## config.mk

```make
export PLATFORM = asap7
export DESIGN_NAME = rupt_priority_ctrl
export DESIGN_NICKNAME = d
export VERILOG_FILES = /design/src/rtl/rupt_priority_ctrl.sv
export SDC_FILE = /design/constraint.sdc
export NUM_CORES = 1
export LEC_CHECK = 0
export ABC_AREA = 1
export BUFFER_PORTS_ARGS = -buffer_cell BUFx4_ASAP7_75t_R
export CAP_MARGIN = 30
export CORE_UTILIZATION = 53
export CORNER = BC
export DETAILED_ROUTE_END_ITERATION = 12
export PLACE_DENSITY = 0.82
export SLEW_MARGIN = 20
export SYNTH_ARGS = -nofsm -noshare
export SYNTH_HDL_FRONTEND = slang
export SYNTH_SLANG_ARGS = --single-unit
```

## constraint.sdc

```tcl
# times in ps, capacitances in fF
create_clock -name CLOCK -period 220 [get_ports CLOCK]
set_input_delay 11 -clock CLOCK [delete_from_list [all_inputs] [get_ports CLOCK]]
set_output_delay 11 -clock CLOCK [all_outputs]
set_load 0.5 [all_outputs]
```

## src/rtl/rupt_priority_ctrl.sv

```systemverilog
// Priority rupt controller: captures request edges, grants the highest-priority
// pending source at an instruction boundary and handshakes the vector to the sequencer.
module rupt_priority_ctrl #(
  parameter int NSRC = 10,
  parameter int ADW  = 4
) (
  input  logic            CLOCK,
  input  logic            rst,
  input  logic            GOJAM,
  input  logic [NSRC-1:0] RUPTIN,
  input  logic            INHINT,
  input  logic            OVF,
  input  logic            EXTC,
  input  logic            INSTB,
  input  logic            RRPA,
  input  logic            RESUME,
  output logic            RUPTOR_,
  output logic [ADW-1:0]  RPTAD,
  output logic [NSRC-1:0] PEND,
  output logic            IIP
);

  typedef enum logic [1:0] {IDLE, REQ, SERVICE} state_t;

  state_t          state_q, state_d;
  logic [NSRC-1:0] pend_q, pend_d;
  logic [NSRC-1:0] prev_q;
  logic [NSRC-1:0] edge_w, clr_w;
  logic [ADW-1:0]  rptad_q, rptad_d;
  logic [ADW-1:0]  sel_w;
  logic            clear_sync;
  logic            grant_en;

  assign clear_sync = !rst || GOJAM;
  assign edge_w     = RUPTIN & ~prev_q;
  // Uses the registered pending set, so an edge in the strobe cycle waits for the next boundary.
  assign grant_en   = INSTB & ~INHINT & ~OVF & ~EXTC & ~IIP & (|pend_q);

  always_comb begin
    sel_w = '0;
    for (int i = NSRC - 1; i >= 0; i--) begin
      if (pend_q[i]) sel_w = ADW'(i);
    end
  end

  always_ff @(posedge CLOCK) begin
    if (clear_sync) state_q <= IDLE;
    else            state_q <= state_d;
  end

  always_comb begin
    state_d = state_q;
    case (state_q)
      IDLE:    if (grant_en) state_d = REQ;
      REQ:     if (RRPA)     state_d = SERVICE;
      SERVICE: if (RESUME)   state_d = IDLE;
      default:               state_d = IDLE;
    endcase
  end

  always_comb begin
    RUPTOR_ = (state_q != REQ);
    IIP     = (state_q == SERVICE);
  end

  // A new edge on the acknowledged source in the RRPA cycle keeps it pending.
  always_comb begin
    clr_w = '0;
    if (state_q == REQ && RRPA) begin
      for (int i = 0; i < NSRC; i++) begin
        if (ADW'(i + 1) == rptad_q) clr_w[i] = 1'b1;
      end
    end
    pend_d  = (pend_q & ~clr_w) | edge_w;
    rptad_d = rptad_q;
    if (state_q == IDLE)                 rptad_d = grant_en ? sel_w + 1'b1 : '0;
    else if (state_q == SERVICE && RESUME) rptad_d = '0;
  end

  always_ff @(posedge CLOCK) begin
    if (clear_sync) begin
      pend_q  <= '0;
      prev_q  <= '0;
      rptad_q <= '0;
    end else begin
      pend_q  <= pend_d;
      prev_q  <= RUPTIN;
      rptad_q <= rptad_d;
    end
  end

  assign PEND  = pend_q;
  assign RPTAD = rptad_q;

endmodule

```

Yosys cells after proc, flatten, opt, wreduce, memory -nomap -nowiden
Index checks and enable logic that the tools add are counted.
- bits in registers: 26
- logic and storage cells: 71
- add/subtract/negate cells: 1
- equal/unequal tests: 16
- muxes and demuxes: 28
- bitwise gates (word level): 14
- reductions and logical operators: 8
- operators with widths (operator ; number):
    4-bit 2-to-1 mux ; 13
    10-bit AND ; 2
    10-bit inverter ; 2
    3-bit by 4-bit == test with 1-bit output (first input constant) ; 4
    4-bit == test (first input constant) ; 3
    1-bit 2-to-1 mux ; 10
    10-bit 2-to-1 mux ; 1
    10-bit bitwise OR ; 1
    10-bit OR reduction ; 1
    2-bit by 4-bit == test with 1-bit output (first input constant) ; 2
    2-bit 2-to-1 mux ; 3
    2-bit != test (second input constant) ; 3
    2-bit one-hot mux with 3 select lines ; 1
    1-bit AND ; 5
    4-bit by 1-bit adder with 4-bit output (second input constant) ; 1
    1-bit by 4-bit == test with 1-bit output (first input constant) ; 1
    1-bit inverter ; 4
    3-bit AND reduction ; 1
    2-bit by 1-bit == test with 1-bit output (second input constant) ; 1
    2-bit == test (second input constant) ; 1
    1-bit logical AND ; 2
    2-bit zero test ; 1
    2-bit by 1-bit != test with 1-bit output (second input constant) ; 1
    2-bit nonzero test ; 1
    other kinds (2) ; 2

Longest topological paths before layout
Gate-level depths: netlist of run 1.
- word-level depth: 13
- gate-level depth with buffers: 8
- mapped depth without buffers: 8

Worst setup path before layout of run 1
OpenSTA, ideal clock, no wires.
- path kind: reg2reg
- start: register pend_q[2] (netlist: PEND[2])
- end: register rptad_q[1] (netlist: RPTAD[1])
- arrival: 147.5 ps
- path slack: 58.2 ps
- cell stages (with the launch flop): 9
- path buffers: 0
- cell sequence: DFFHQNx1 -> AND2x4 -> AND3x4 -> NAND2x2 -> OAI21x1 -> INVx3 -> AND2x4 -> NAND2x2 -> AOI21x1
- longest elaborated chain between the ends: 6
- elaborated cells between the ends (all ways): 8
- ends and longest elaborated chain (item ; line ; RTL):
    from (decl) ; 26 ; logic [NSRC-1:0] pend_q, pend_d;
    from (signal assigned) ; 86 ; pend_q <= pend_d;
    4-bit 2-to-1 mux (3 in series) ; 42 ; if (pend_q[i]) sel_w = ADW'(i);
    4-bit by 1-bit adder with 4-bit output ; 76 ; if (state_q == IDLE) rptad_d = grant_en ? sel_w + 1'b1 : '0;
    4-bit 2-to-1 mux * (2 in series) ; 76 ;
    to (signal assigned) ; 88 ; rptad_q <= rptad_d;
    to (decl) ; 29 ; logic [ADW-1:0] rptad_q, rptad_d;
Every way passes the cells marked *; elsewhere a longest branch is shown, timed or not.
A chain may end at the register's enable or synchronous reset.

Worst setup path in the final report of run 1
- start: register state_q[0]
- end: output port RUPTOR_
- longest elaborated chain between the ends: 1
- ends and longest elaborated chain (item ; line ; RTL):
    from (decl) ; 25 ; state_t state_q, state_d;
    from (signal assigned) ; 48 ; else state_q <= state_d;
    2-bit by 1-bit != test with 1-bit output ; 62 ; RUPTOR_ = (state_q != REQ);
    to (decl) ; 17 ; output logic RUPTOR_,
No other way between the ends.

==> results.py, run 1 <==
metrics = {
    "place": {
        "io_buffer_count": 34,
        "finalWeightedCongestion": 0.484,
        "dp_hpwl_um": 287,
        "dp_cells": 207,
    },
    "floorplanning": {
        "die_height_um": 7.77,
        "die_area_um2": 60.4,
        "rows": 21,
        "ios": 35,
        "die_x_um": 7.77,
        "start_util": 0.544,
        "floorplan.core_area_um2": 32.5,
    },
    "synthesis": {
        "synthesis.yosys.warnings": 1,
        "sequential_fraction_of_the_synthesis_area": 0.429,
        "postSynthNetCount": 155,
        "synth_cell_types": 22,
        "syn_area_per_cell_um2": 0.130,
        "synth-seq-cells": 26,
        "syn-instance-count": 136,
        "netlist_area_um2": 17.7,
    },
    "power": {
        "power.total_w": 0.000338,
        "power-per-cell-area_nw_per_um2": 14000,
        "leakagePower_nw": 14.9,
        "ir_worst_vdd_mv": 7.57,
    },
    "detailed_routing": {
        "route.final.wire_length_um": 361,
        "vias": 1415,
        "ant_nets": 0,
        "drt_first_pass_iters": 4,
        "detail_route.wl_per_cell_um": 1.52,
        "drt_first_iter_violations": 18,
        "drc": 0,
        "avgViaCountPerCell": 5.97,
    },
    "sta": {
        "slew-limit-headroom": 0.788,
        "timing.setup.tns_ps": 0,
        "max_freq_mhz": 5670,
        "timing_max_transition_violations_final": 0,
        "hold_slack_ps": 6.22,
        "timing.final.crit_share": 0.801,
        "period_needed_ps": 176,
        "grt_setup_unrepaired": "no",
        "setup_viol": 0,
        "hold_violation_count_in_the_final_report": 0,
        "timing.clock.skew_ps": 3.98,
        "worst_pin_slew_ps": 68.0,
    },
    "min_path": {
        "worst_hold_path.endpoint": "RPTAD[1]$_SDFFE_PP0P_",
        "min-delay-path-class": "in -> reg",
        "holdCritStartpoint": "RESUME",
        "timing.hold.worst_path_depth": 4,
    },
    "setup_path": {
        "regToRegEndpoint": "RPTAD[1]$_SDFFE_PP0P_",
        "worst_r2r_startpoint": "PEND[2]$_SDFF_PP0_",
        "cp-startpoint": "state_q[0]$_SDFFE_PP0P_",
        "worst-r2r-setup-slack_ps": 50,
        "arrival_ps": 165,
        "timing.setup.critical_path_class": "reg -> out",
        "crit_fanout": 13,
        "critical_path_startpoint_category": "flop",
        "cp-end-kind": "output pin",
        "ff2ff_path_depth": 8,
        "worst-endpoint-required_ps": 209,
    },
    "cts": {
        "cts_tree": "done",
        "h-tree-depth": 1,
        "worst_setup_hold_path_clk_slew_ps": 29,
        "numCtsBuffers": 3,
        "cts-root-buf": "BUFx2_ASAP7_75t_R",
        "worstSkewPairLatency_ps": 37,
        "cts.sink_count": 26,
        "post-cts-setup-buffers": 0,
        "ctsLongestPathBuffers": 2,
    },
    "global_route": {
        "grt_max_degree": 14,
        "grt.overflow.total": 0,
        "grt_pass1_vias": 1493,
        "grt_usage": 0.0814,
        "wire_length_of_the_first_global_routing_pass_um": 611,
    },
    "cells_and_area": {
        "area_growth_syn_to_layout_pct": 36.8,
        "post_route_cells_drive_above_1_share": 0.395,
        "instances_no_fill": 237,
        "antennaDiodeCount": 0,
        "finalNetCount": 216,
    },
    "flow_run": {
        "drv_cap": 0,
    },
    "run_status": {
        "run_status": "finished clean",
    },
}
metrics by stage:
step | area (µm²) | utilization | setup WS [ps]
after floorplan | 17.7 | - | 58.2
after global placement | 22.0 | 0.677 | 55.6
after detailed placement | 22.0 | 0.677 | 52.5
after CTS | 24.2 | 0.745 | 43.6
after global routing | 24.2 | 0.745 | 37.1
final | 24.2 | 0.745 | 43.8
cell families (layout without fill, tap and decap cells):
| kind of cell | after synthesis | in the layout | share of synthesized area |
|---|---|---|---|
| simple gates | 52 | 52 | 0.301 |
| flops | 26 | 26 | 0.429 |
| buf+inv | 29 | 88 | 0.0842 |
| compound gates | 29 | 29 | 0.186 |
synthesized netlist by cell type, drive strengths merged:
| cell | instances | area share |
|---|---|---|
| OA21 | 1 | 0.0058 |
| AO21 | 3 | 0.015 |
| BUF | 5 | 0.021 |
| AND4 | 2 | 0.012 |
| INV | 24 | 0.063 |
| AOI21 | 8 | 0.053 |
| NAND3 | 2 | 0.018 |
| OR5 | 7 | 0.046 |
| OAI21 | 7 | 0.046 |
| AND3 | 11 | 0.061 |
| DFFHQN | 26 | 0.43 |
| NAND2 | 16 | 0.086 |
| AND2 | 6 | 0.036 |
| AO32 | 10 | 0.066 |
| OR4 | 3 | 0.017 |
| NOR2 | 5 | 0.025 |
critical path: stages, from the launching register on:
cell                  delay (ps)
DFFHQNx1_ASAP7_75t_R          49
INVx1_ASAP7_75t_R             14
NAND2x1_ASAP7_75t_R           34
BUFx4_ASAP7_75t_R             30
flip-flops by register name, summed over array words and instances (netlist names):
name,flops
PEND,10
prev_q,10
RPTAD,4
state_q,2
area by class of cell:
class | instances | area [µm²]
Timing Repair Buffer | 61 | 5.44
Tap cell | 42 | 1.22
Inverter | 24 | 1.11
Fill cell | 172 | 8.28
Clock buffer | 3 | 0.219
Sequential cell | 26 | 7.58
Multi-Input combinational cell | 81 | 8.60
cell usage in the layout, fill, tap and decap left out:
cell,n
BUFx4_ASAP7_75t_R,34
BUFx2_ASAP7_75t_R,30
DFFHQNx1_ASAP7_75t_R,26
INVx1_ASAP7_75t_R,21
NAND2x1_ASAP7_75t_R,14
AND3x1_ASAP7_75t_R,10
AO32x1_ASAP7_75t_R,10
AOI21x1_ASAP7_75t_R,8
OAI21x1_ASAP7_75t_R,7
OR5x1_ASAP7_75t_R,7
NOR2x1_ASAP7_75t_R,5
AND2x2_ASAP7_75t_R,4
AO21x1_ASAP7_75t_R,3
OR4x1_ASAP7_75t_R,3
INVx2_ASAP7_75t_R,2
AND4x1_ASAP7_75t_R,2
AND2x4_ASAP7_75t_R,2
NAND3x1_ASAP7_75t_R,2
NAND2x2_ASAP7_75t_R,2
AND3x4_ASAP7_75t_R,1
INVx3_ASAP7_75t_R,1
OA21x2_ASAP7_75t_R,1
layer usage:
metal	vias up	routed length, µm	track usage
M5	0	15	0.0283
M6	0	0	0
M7	-	0	0
M4	22	43	0.0385
M2	723	115	0.147
M3	80	186	0.181
M1	590	-	-
timing repair:
| action | 4_1_cts | 5_1_grt |
|---|---|---|
| hold endpoints to repair | 11 | 0 |
| resized for setup | 0 | 0 |
| hold buffers | 27 | 0 |
worst max path at each step:
stage / slack [ps] / endpoint
6_report: 44 / RUPTOR_
5_1_grt: 37 / RUPTOR_
4_1_cts: 44 / RUPTOR_
2_1_floorplan: 58 / RPTAD[1]$_SDFFE_PP0P_
3_5_place_dp: 53 / RPTAD[1]$_SDFFE_PP0P_
3_3_place_gp: 56 / RPTAD[1]$_SDFFE_PP0P_
power by group:
part | switching [W] | internal [W] | leakage (nW)
combinational | 0.0000354 | 0.0000414 | 10.5
sequential | 0.00000618 | 0.000185 | 4.24
clock | 0.0000511 | 0.0000188 | 0.130
Note: power is estimated with default switching activity, not from simulation.
==> run 2, diff against run 1 <==
--- a/config.mk
+++ b/config.mk
@@ -8,10 +8,10 @@
 export ABC_AREA = 1
 export BUFFER_PORTS_ARGS = -buffer_cell BUFx4_ASAP7_75t_R
 export CAP_MARGIN = 30
-export CORE_UTILIZATION = 53
+export CORE_UTILIZATION = 48
 export CORNER = BC
 export DETAILED_ROUTE_END_ITERATION = 12
-export PLACE_DENSITY = 0.82
+export PLACE_DENSITY = 0.79
 export SLEW_MARGIN = 20
 export SYNTH_ARGS = -nofsm -noshare
 export SYNTH_HDL_FRONTEND = slang
==> constraint.sdc (replaced) <==
# times in ps, capacitances in fF
create_clock -name CLOCK -period 160 [get_ports CLOCK]
set_input_delay 8 -clock CLOCK [delete_from_list [all_inputs] [get_ports CLOCK]]
set_output_delay 8 -clock CLOCK [all_outputs]
set_load 0.5 [all_outputs]
==> run 2 against run 1 <==
  * Routed wire length rose by 9.1%
  * Die area rose by 7.7%
  * Utilization is 3.0 points lower
  * Worst hold slack got worse by 5.3 ps
  * Global-route usage shrank 0.096 points
  * Clock power is 56% higher
  * Critical path depth up 4
  * Cell count up 6.3%
  * Flip-flop and latch count is the same
  * Combinational power is 51% higher
  * Largest cell class unchanged
==> results.py, run 2 (synthesis gave the netlist of run 1 again) <==
metrics = {
    "detailed_routing": {
        "detail_route.wl_per_cell_um": 1.56,
        "drt_first_pass_iters": 3,
        "vias": 1511,
        "drc": 0,
        "ant_nets": 0,
        "drt_first_iter_violations": 26,
        "route.final.wire_length_um": 394,
        "avgViaCountPerCell": 6.00,
    },
    "place": {
        "post-place-ws_ps": 3.36,
        "finalWeightedCongestion": 0.483,
        "postPlaceCellArea_um2": 22.7,
        "io_buffer_count": 34,
        "dp_hpwl_um": 287,
    },
    "cts": {
        "cts.sink_count": 26,
        "worst_setup_hold_path_clk_slew_ps": 35,
        "h-tree-depth": 1,
        "cts_tree": "done",
        "cts-root-buf": "BUFx2_ASAP7_75t_R",
        "numCtsBuffers": 3,
        "ctsLongestPathBuffers": 2,
        "worstSkewPairLatency_ps": 39,
    },
    "setup_path": {
        "crit_fanout": 3,
        "ff2ff_path_depth": 7,
        "cp-startpoint": "PEND[4]$_SDFF_PP0_",
        "timing.setup.critical_path_class": "reg -> reg",
        "regToRegEndpoint": "RPTAD[1]$_SDFFE_PP0P_",
        "worst_r2r_startpoint": "PEND[4]$_SDFF_PP0_",
        "worst-r2r-setup-slack_ps": 1,
        "critical_path_startpoint_category": "flop",
        "arrival_ps": 186,
        "critical_path.endpoint": "RPTAD[1]$_SDFFE_PP0P_",
        "cp-end-kind": "flop",
        "worst-endpoint-required_ps": 188,
    },
    "cells_and_area": {
        "area_growth_syn_to_layout_pct": 44.0,
        "final_design_area_no_fill_um2": 25.4,
        "most-common-layout-cells": "BUFx2_ASAP7_75t_R, BUFx4_ASAP7_75t_R, DFFHQNx1_ASAP7_75t_R",
        "fillers": 200,
        "post_route_cells_drive_above_1_share": 0.447,
        "antennaDiodeCount": 0,
        "finalNetCount": 228,
    },
    "sta": {
        "worst_pin_slew_ps": 55.5,
        "hold_slack_ps": 0.964,
        "hold_violation_count_in_the_final_report": 0,
        "setup_viol": 0,
        "period_needed_ps": 159,
        "grt_setup_unrepaired": "yes",
        "max_freq_mhz": 6300,
        "final.setup.worst_slack_ps": 1.29,
        "timing.final.crit_share": 0.992,
        "timing.setup.tns_ps": 0,
        "timing_max_transition_violations_final": 0,
        "timing.clock.skew_ps": 4.26,
        "slew-limit-headroom": 0.827,
    },
    "power": {
        "p_sw_w": 0.000139,
        "comb_power_share": 0.239,
        "power.clock.fraction": 0.225,
        "leakagePower_nw": 16.4,
        "ir_worst_vdd_mv": 5.70,
        "intPower_w": 0.000347,
        "power.switching_fraction": 0.286,
        "power-per-cell-area_nw_per_um2": 19100,
        "p_seq_frac": 0.537,
    },
    "floorplanning": {
        "ios": 35,
        "start_util": 0.496,
        "die_area_um2": 65.1,
        "floorplan.core_area_um2": 35.6,
        "die_x_um": 8.07,
        "die_height_um": 8.07,
        "rows": 22,
    },
    "global_route": {
        "wire_length_of_the_first_global_routing_pass_um": 668,
        "grt_max_degree": 16,
        "grt_usage": 0.0804,
        "grt.overflow.total": 0,
        "grt_pass1_vias": 1520,
    },
    "min_path": {
        "min-delay-path-class": "in -> reg",
    },
    "run_status": {
        "run_status": "finished clean",
    },
    "flow_run": {
        "drv_cap": 0,
    },
}
run 2: cell count changes in the layout (fill, tap and decap cells not counted), sizes merged:
| cell | change |
|---|---|
| INV | +1 |
| BUF | +12 |
run 2: area by class of cell:
cell class	count	area, µm²	area share
multi-input combinational	81	8.68	0.341
sequential	26	7.60	0.299
timing repair buffer	73	6.49	0.255
tap	44	1.28	0.0504
inverter	24	1.11	0.0436
clock buffer	3	0.219	0.00860
clock inverter	1	0.0729	0.00287
run 2: per-layer routing:
metal | routed length, µm | global-route usage | vias up | part of all wire
M1 | - | - | 615 | -
M2 | 135 | 0.167 | 775 | 0.34
M5 | 14 | 0.0278 | 0 | 0.036
M3 | 201 | 0.168 | 104 | 0.51
M4 | 42 | 0.0277 | 17 | 0.11
M7 | 0 | 0 | - | 0
M6 | 0 | 0 | 0 | 0
run 2: worst min path at each step:
stage / start / cells after the start / to / slack, ps
finish: RESUME / 4 / RPTAD[1]$_SDFFE_PP0P_ / 1
global route: RESUME / 4 / RPTAD[1]$_SDFFE_PP0P_ / 0.6
CTS: RESUME / 4 / RPTAD[1]$_SDFFE_PP0P_ / 1
detailed placement: RUPTIN[1] / 2 / prev_q[1]$_SDFF_PP0_ / 27
global placement: RUPTIN[8] / 2 / prev_q[8]$_SDFF_PP0_ / 27
floorplan: RUPTIN[0] / 1 / prev_q[0]$_SDFF_PP0_ / 9
run 2: critical path, cell delays in order, from the launching register on:
cell and delay, ps:
DFFHQNx1_ASAP7_75t_R 48, NAND2x1_ASAP7_75t_R 15, AO21x1_ASAP7_75t_R 15, AOI21x1_ASAP7_75t_R 13, NAND3x1_ASAP7_75t_R 24, AND2x4_ASAP7_75t_R 18, NAND2x2_ASAP7_75t_R 6, AOI21x1_ASAP7_75t_R 8
run 2: timing repair:
item,4_1_cts,5_1_grt
pin swaps,1,0
resized for setup,1,1
setup buffers,1,0
endpoints found under the hold margin,21,0
endpoints found under the setup margin,1,3
hold buffers,31,0
run 2: power groups by stage:
stage          Sequential, W  Clock, W  Combinational, W
2_1_floorplan       0.000271         0         0.0000631
5_1_grt             0.000262  0.000114          0.000121
6_report            0.000261  0.000109          0.000116
4_1_cts             0.000261  0.000107          0.000115
3_3_place_gp        0.000270         0         0.0000982
3_5_place_dp        0.000270         0         0.0000994
run 2: stage by stage:
step	std cells	total power, W	utilization
floorplan	136	0.000334	-
global placement	216	0.000368	0.637
detailed placement	216	0.000369	0.637
CTS	252	0.000482	0.714
global route	252	0.000497	0.715
finish	252	0.000487	0.715
